### src/rtl/mem_port_arbiter.sv
// Two-requester memory port arbiter: fetch (IF) and memory-access (MA) share one
// synchronous memory port; MA has priority with a starvation escape for IF.
module mem_port_arbiter (
  input  logic        clk,
  input  logic        rst,
  input  logic        if_req,
  input  logic [15:0] if_addr,
  output logic        if_gnt,
  output logic        if_stall,
  output logic        if_rvalid,
  output logic [15:0] if_rdata,
  input  logic        ma_req,
  input  logic        ma_we,
  input  logic [15:0] ma_addr,
  input  logic [15:0] ma_wdata,
  output logic        ma_gnt,
  output logic        ma_rvalid,
  output logic [15:0] ma_rdata,
  output logic [15:0] to_mem_addr,
  output logic [15:0] core_to_mem_data,
  output logic        core_to_mem_write_enable,
  input  logic [15:0] from_mem_data
);

  typedef enum logic [1:0] {
    TAG_NONE  = 2'd0,
    TAG_IF_RD = 2'd1,
    TAG_MA_RD = 2'd2,
    TAG_MA_WR = 2'd3
  } tag_t;

  logic [1:0] starve_cnt;
  tag_t       tag_s1;
  tag_t       tag_s2;
  tag_t       grant_tag;
  logic       if_win;

  // IF wins alone, or when MA has beaten it three times in a row.
  assign if_win   = if_req && (!ma_req || starve_cnt == 2'd3);
  assign if_gnt   = !rst && if_win;
  assign ma_gnt   = !rst && ma_req && !if_win;
  assign if_stall = !rst && if_req && !if_win;

  always_comb begin
    grant_tag = TAG_NONE;
    if (if_gnt)
      grant_tag = TAG_IF_RD;
    else if (ma_gnt)
      grant_tag = ma_we ? TAG_MA_WR : TAG_MA_RD;
  end

  // Stage 2 holds the owner of the data returned in the previous cycle,
  // so the valid pulses are a direct decode of that register.
  assign if_rvalid = (tag_s2 == TAG_IF_RD);
  assign ma_rvalid = (tag_s2 == TAG_MA_RD);

  always_ff @(posedge clk) begin
    if (rst) begin
      starve_cnt               <= 2'd0;
      tag_s1                   <= TAG_NONE;
      tag_s2                   <= TAG_NONE;
      to_mem_addr              <= 16'h0000;
      core_to_mem_data         <= 16'h0000;
      core_to_mem_write_enable <= 1'b0;
      if_rdata                 <= 16'h0000;
      ma_rdata                 <= 16'h0000;
    end else begin
      if (!if_req || if_gnt)
        starve_cnt <= 2'd0;
      else if (ma_gnt && starve_cnt != 2'd3)
        starve_cnt <= starve_cnt + 2'd1;

      tag_s1 <= grant_tag;
      tag_s2 <= tag_s1;

      if (if_gnt)
        to_mem_addr <= if_addr;
      else if (ma_gnt)
        to_mem_addr <= ma_addr;

      if (grant_tag == TAG_MA_WR)
        core_to_mem_data <= ma_wdata;
      core_to_mem_write_enable <= (grant_tag == TAG_MA_WR);

      if (tag_s1 == TAG_IF_RD)
        if_rdata <= from_mem_data;
      if (tag_s1 == TAG_MA_RD)
        ma_rdata <= from_mem_data;
    end
  end

endmodule

### config.mk
export PLATFORM = asap7
export DESIGN_NAME = mem_port_arbiter
export DESIGN_NICKNAME = d
export VERILOG_FILES = /design/src/rtl/mem_port_arbiter.sv
export SDC_FILE = /design/constraint.sdc
export NUM_CORES = 1
export LEC_CHECK = 0
export BUFFER_PORTS_ARGS = -buffer_cell BUFx4_ASAP7_75t_R
export CAP_MARGIN = 10
export CORE_MARGIN = 2
export CORE_UTILIZATION = 30
export CORNER = BC
export DETAILED_ROUTE_END_ITERATION = 12
export GPL_TIMING_DRIVEN = 0
export REMOVE_ABC_BUFFERS = 1
export SYNTH_ARGS = -nofsm -noshare
export SYNTH_HDL_FRONTEND = slang
export SYNTH_SLANG_ARGS = --single-unit
### constraint.sdc
# times in ps, capacitances in fF
create_clock -name clk -period 420 [get_ports clk]
set_input_delay 0 -clock clk [delete_from_list [all_inputs] [get_ports clk]]
set_output_delay 0 -clock clk [all_outputs]
set_load 3 [all_outputs]
==> run summary <==
The number of unique standard cell types used by synthesis came out at 23. The reg-to-reg endpoint is if_rdata[9]. The total length of routed M3 wires is 591 µm.

After layout, the minimum clock period comes to 249 ps. The internal portion of the total power is 478 µW. The end-of-flow core utilization came out at 0.505. The run finished with clean final reports. The die height is 16.1 µm. The biggest fanout along the worst timing path came out at 69.

In this design, the critical path's most frequently occurring cell is BUFx2. The number of filler instances in the final layout came out at 740. Summing all non-filler instances in the final layout gives an area of 72.2 µm². The portion of total power attributed to sequential cells is 0.443. Of the total power, combinational logic draws 0.275.

The clock sink count is 71. The total via count in the routed design is 4325. In this run, the number of DRC markers left after iteration 0 of detailed routing was 77.

For this block, wires on M2 add up to 545 µm. The floorplan has 44 rows. Data arrives at the worst endpoint at 287 ps.

For this run, the detailed router's first-pass iteration total came to 4. After detailed routing, the number of remaining DRC violations is 0. Entering global routing, the biggest net connects 70 pins. The clock-pin slew of the registers on the worst-case setup and hold paths is 16 ps.

The critical path goes through BUFx2, BUFx2, BUFx2, BUFx4, INVx2, OAI21x1, BUFx12, NAND2x1, AND4x2, BUFx2. The launch instance of the worst min-delay path is from_mem_data[4]. The switching power is 166 µW. The count of maximum capacitance violations came out at 0. Headroom to the max-slew limit came out at 0.503. The total setup buffers inserted after CTS is 0. By area the synthesized netlist is led by DFFHQNx1 47%, OA211x2 13%, AO21x1 9.8%. The switching fraction of total power came out at 0.258. Setup repair after global routing left no endpoint under its margin. The worst clock skew is 2.53 ps. The total buffers and inverters traversed by the critical path came out at 7. The count of buffers inserted at the top-level ports came out at 138. The slew at the pin with the worst max-slew slack came out at 159 ps. The clock tree from TritonCTS is built. The number of nets in the layout is 705.

The class of the tightest hold or removal check is input port to flip-flop. The ratio of routed vias to standard cells came out at 5.96. The post-synthesis instance area is 43.9 µm².

The area of placed instances came out at 58.7 µm². The setup total negative slack is 0 ps. The post-synthesis cell count came out at 349.

Among cell families on the critical path, the largest total delay comes from buffers and inverters. The total leakage power is 46.0 nW. The final RePlAce weighted congestion came out at 0.535. The total setup violations reported at the end of the flow is 0. The largest stage delay on the critical path is 65 ps. The number of I/O pins is 139.

In the global route stage, overall resource usage came out at 0.0618. The final-report hold violation count was 0. STA classifies the critical path endpoint as a flip-flop. The area share of the largest cell type after synthesis came out at 0.471. The ratio of cells with drive above 1 in the final layout came out at 0.603.

The share of power burned in the clock network came out at 0.282. The number of global-route vias before repair came to 3929. The final clock period utilization by the worst path is 0.592. The sequential element share of the synthesized area came out at 0.471. Measured in cells, the most critical reg-to-reg path has a length of 3. The setup slack on the worst flop-to-flop path came out at 181 ps.

The final worst setup slack came out at 171 ps. Detailed placement finished with a half-perimeter wire length of 918 µm. The TritonCTS buffer count is 9. Data on the critical path is required at its endpoint by 458 ps. The insertion delay to the later sink of the worst-skew pair came out at 46 ps. The cell sitting at the root of the clock tree is a BUFx4. The width of the die came out at 16.1 µm. The mean instance size in the synthesized netlist is 0.126 µm². For this run, the number of Yosys warnings is 1.

Before CTS, the worst setup slack after placement is 168 ps. The initial utilization of the core area, before any placement, comes to 0.307. Once detail routing completed, the nets flagged for antenna violations numbered 0.

The number of levels the H-tree was split into came out at 3. Among all stages on the critical path, the largest delay is contributed by OAI21x1. The first-pass GRT wire length came out at 2070 µm.

The endpoint of the worst hold-timing path is ma_rdata[4]. The count of inserted antenna diode cells came out at 0. The routed length on M4 is 169 µm. The register bit count reported by yosys came out at 71. The area growth from synthesis to layout came out at 64.3%.

The critical path is of the input port to flip-flop type. In this run the critical register-to-register path is launched from tag_s1[0]. The overall die area came out at 259 µm². The wire length per cell came out at 1.89 µm.

For this design the ratio of total power to cell area is 8920 mW/mm². The worst-case IR drop observed on VDD is 2.64 mV. The number of slew-limit violations in the final report came out at 0. The maximum clock path buffer count is 2. The fmax is 4020 MHz.

The core region is 143 µm². The remaining global-route overflow came out at 0. The total detailed-routing wirelength came out at 1370 µm. The worst setup path is launched from an input port. Along the worst hold path, the cell count comes to 4.

The biggest area contributor in the post-synthesis netlist is DFFHQNx1.
==> power groups by stage <==
| stage | Combinational, mW | Clock, mW | Sequential, mW |
|---|---|---|---|
| 5_1_grt | 0.185 | 0.193 | 0.286 |
| 3_5_place_dp | 0.143 | 0 | 0.294 |
| 3_3_place_gp | 0.142 | 0 | 0.294 |
| 2_1_floorplan | 0.0789 | 0 | 0.293 |
| 4_1_cts | 0.167 | 0.185 | 0.286 |
| 6_report | 0.177 | 0.182 | 0.286 |
==> synthesized netlist by cell type <==
cell type  number
NAND2x2         1
OA211x2        50
BUFx3           2
AND3x1          2
AND4x1          9
OR2x2           1
OR3x2           1
NOR2x1          3
XOR2x2          1
BUFx12f         1
NAND2x1        18
DFFHQNx1       71
INVx1          68
OAI21x1         1
BUFx2          22
BUFx6f          2
OR3x1          32
OA21x2          1
INVx2           3
AND2x2          2
AO21x1         49
INVx4           1
AND4x2          8
==> worst register-to-register path, stage delays in order (launching register included) <==
cell	delay (ps)
DFFHQNx1	84
INVx2	52
NAND2x1	62
OA211x2	36
==> area by class of cell <==
| type | instances | area [µm²] | share of cell area |
|---|---|---|---|
| multi-input cells | 179 | 17.7 | 0.245 |
| inverters | 72 | 3.24 | 0.0448 |
| well taps | 88 | 2.57 | 0.0355 |
| clock buffers | 13 | 1.62 | 0.0224 |
| repair buffers | 303 | 26.4 | 0.366 |
| flip-flops and latches | 71 | 20.7 | 0.287 |
==> cell families after synthesis <==
| logic type | Yosys count | synth area share |
|---|---|---|
| buf+inv | 99 | 0.127 |
| xor+xnor | 1 | 0.00365 |
| simple gates | 77 | 0.163 |
| flops | 71 | 0.471 |
| compound gates | 101 | 0.235 |
==> cells in the final DEF, fill, tap and decap left out <==
cell      netlist  final
AND2x2          2      2
AND3x1          2      2
AND4x1          9      9
AND4x2          8      8
AO21x1         49     49
BUFx10          0      1
BUFx12          0      1
BUFx2          22    165
BUFx24          0      1
BUFx4           0    147
BUFx4f          0      1
DFFHQNx1       71     71
INVx1          68     68
INVx2           3      3
INVx4           1      1
NAND2x1        18     18
NAND2x2         1      1
NOR2x1          3      3
OA211x2        50     50
OA21x2          1      1
OAI21x1         1      1
OR2x2           1      1
OR3x1          32     32
OR3x2           1      1
XOR2x2          1      1
==> timing repair <==
| action | CTS | global route |
|---|---|---|
| endpoints found under the hold margin | 71 | 30 |
| hold buffers | 113 | 50 |
| gates resized for setup | 0 | 0 |
==> stage by stage <==
step / power [mW] / hold slack (ps) / std cells
floorplan: 0.372 / -4.79 / 322
global placement: 0.436 / 15.2 / 548
detailed placement: 0.437 / 15.6 / 550
CTS: 0.637 / -15.7 / 676
global route: 0.664 / 0.162 / 726
finish: 0.644 / 2.82 / 726
==> how the worst max path moves through the flow <==
stage          from               to  cells past startpoint  slack, ps
2_1_floorplan   rst  to_mem_addr[10]                      4        191
3_3_place_gp    rst   to_mem_addr[6]                      5        116
3_5_place_dp    rst   to_mem_addr[6]                      6        168
4_1_cts         rst  to_mem_addr[13]                     10        179
5_1_grt         rst   to_mem_addr[6]                     10        163
6_report        rst   to_mem_addr[6]                     10        171
==> sequential cells by signal (all words and copies together), names as in the netlist <==
signal	cells
core_to_mem_data	16
core_to_mem_write_enable	1
if_rdata	16
ma_rdata	16
starve_cnt	2
tag_s1	2
tag_s2	2
to_mem_addr	16
==> routing by layer <==
layer	GRT usage	vias up	share of wire
M1	-	1742	-
M2	0.132	2250	0.40
M3	0.109	269	0.43
M4	0.0434	64	0.12
M5	0.0209	0	0.047
M6	0	0	0
M7	0	-	0
Power figures use the tool's default switching activity.
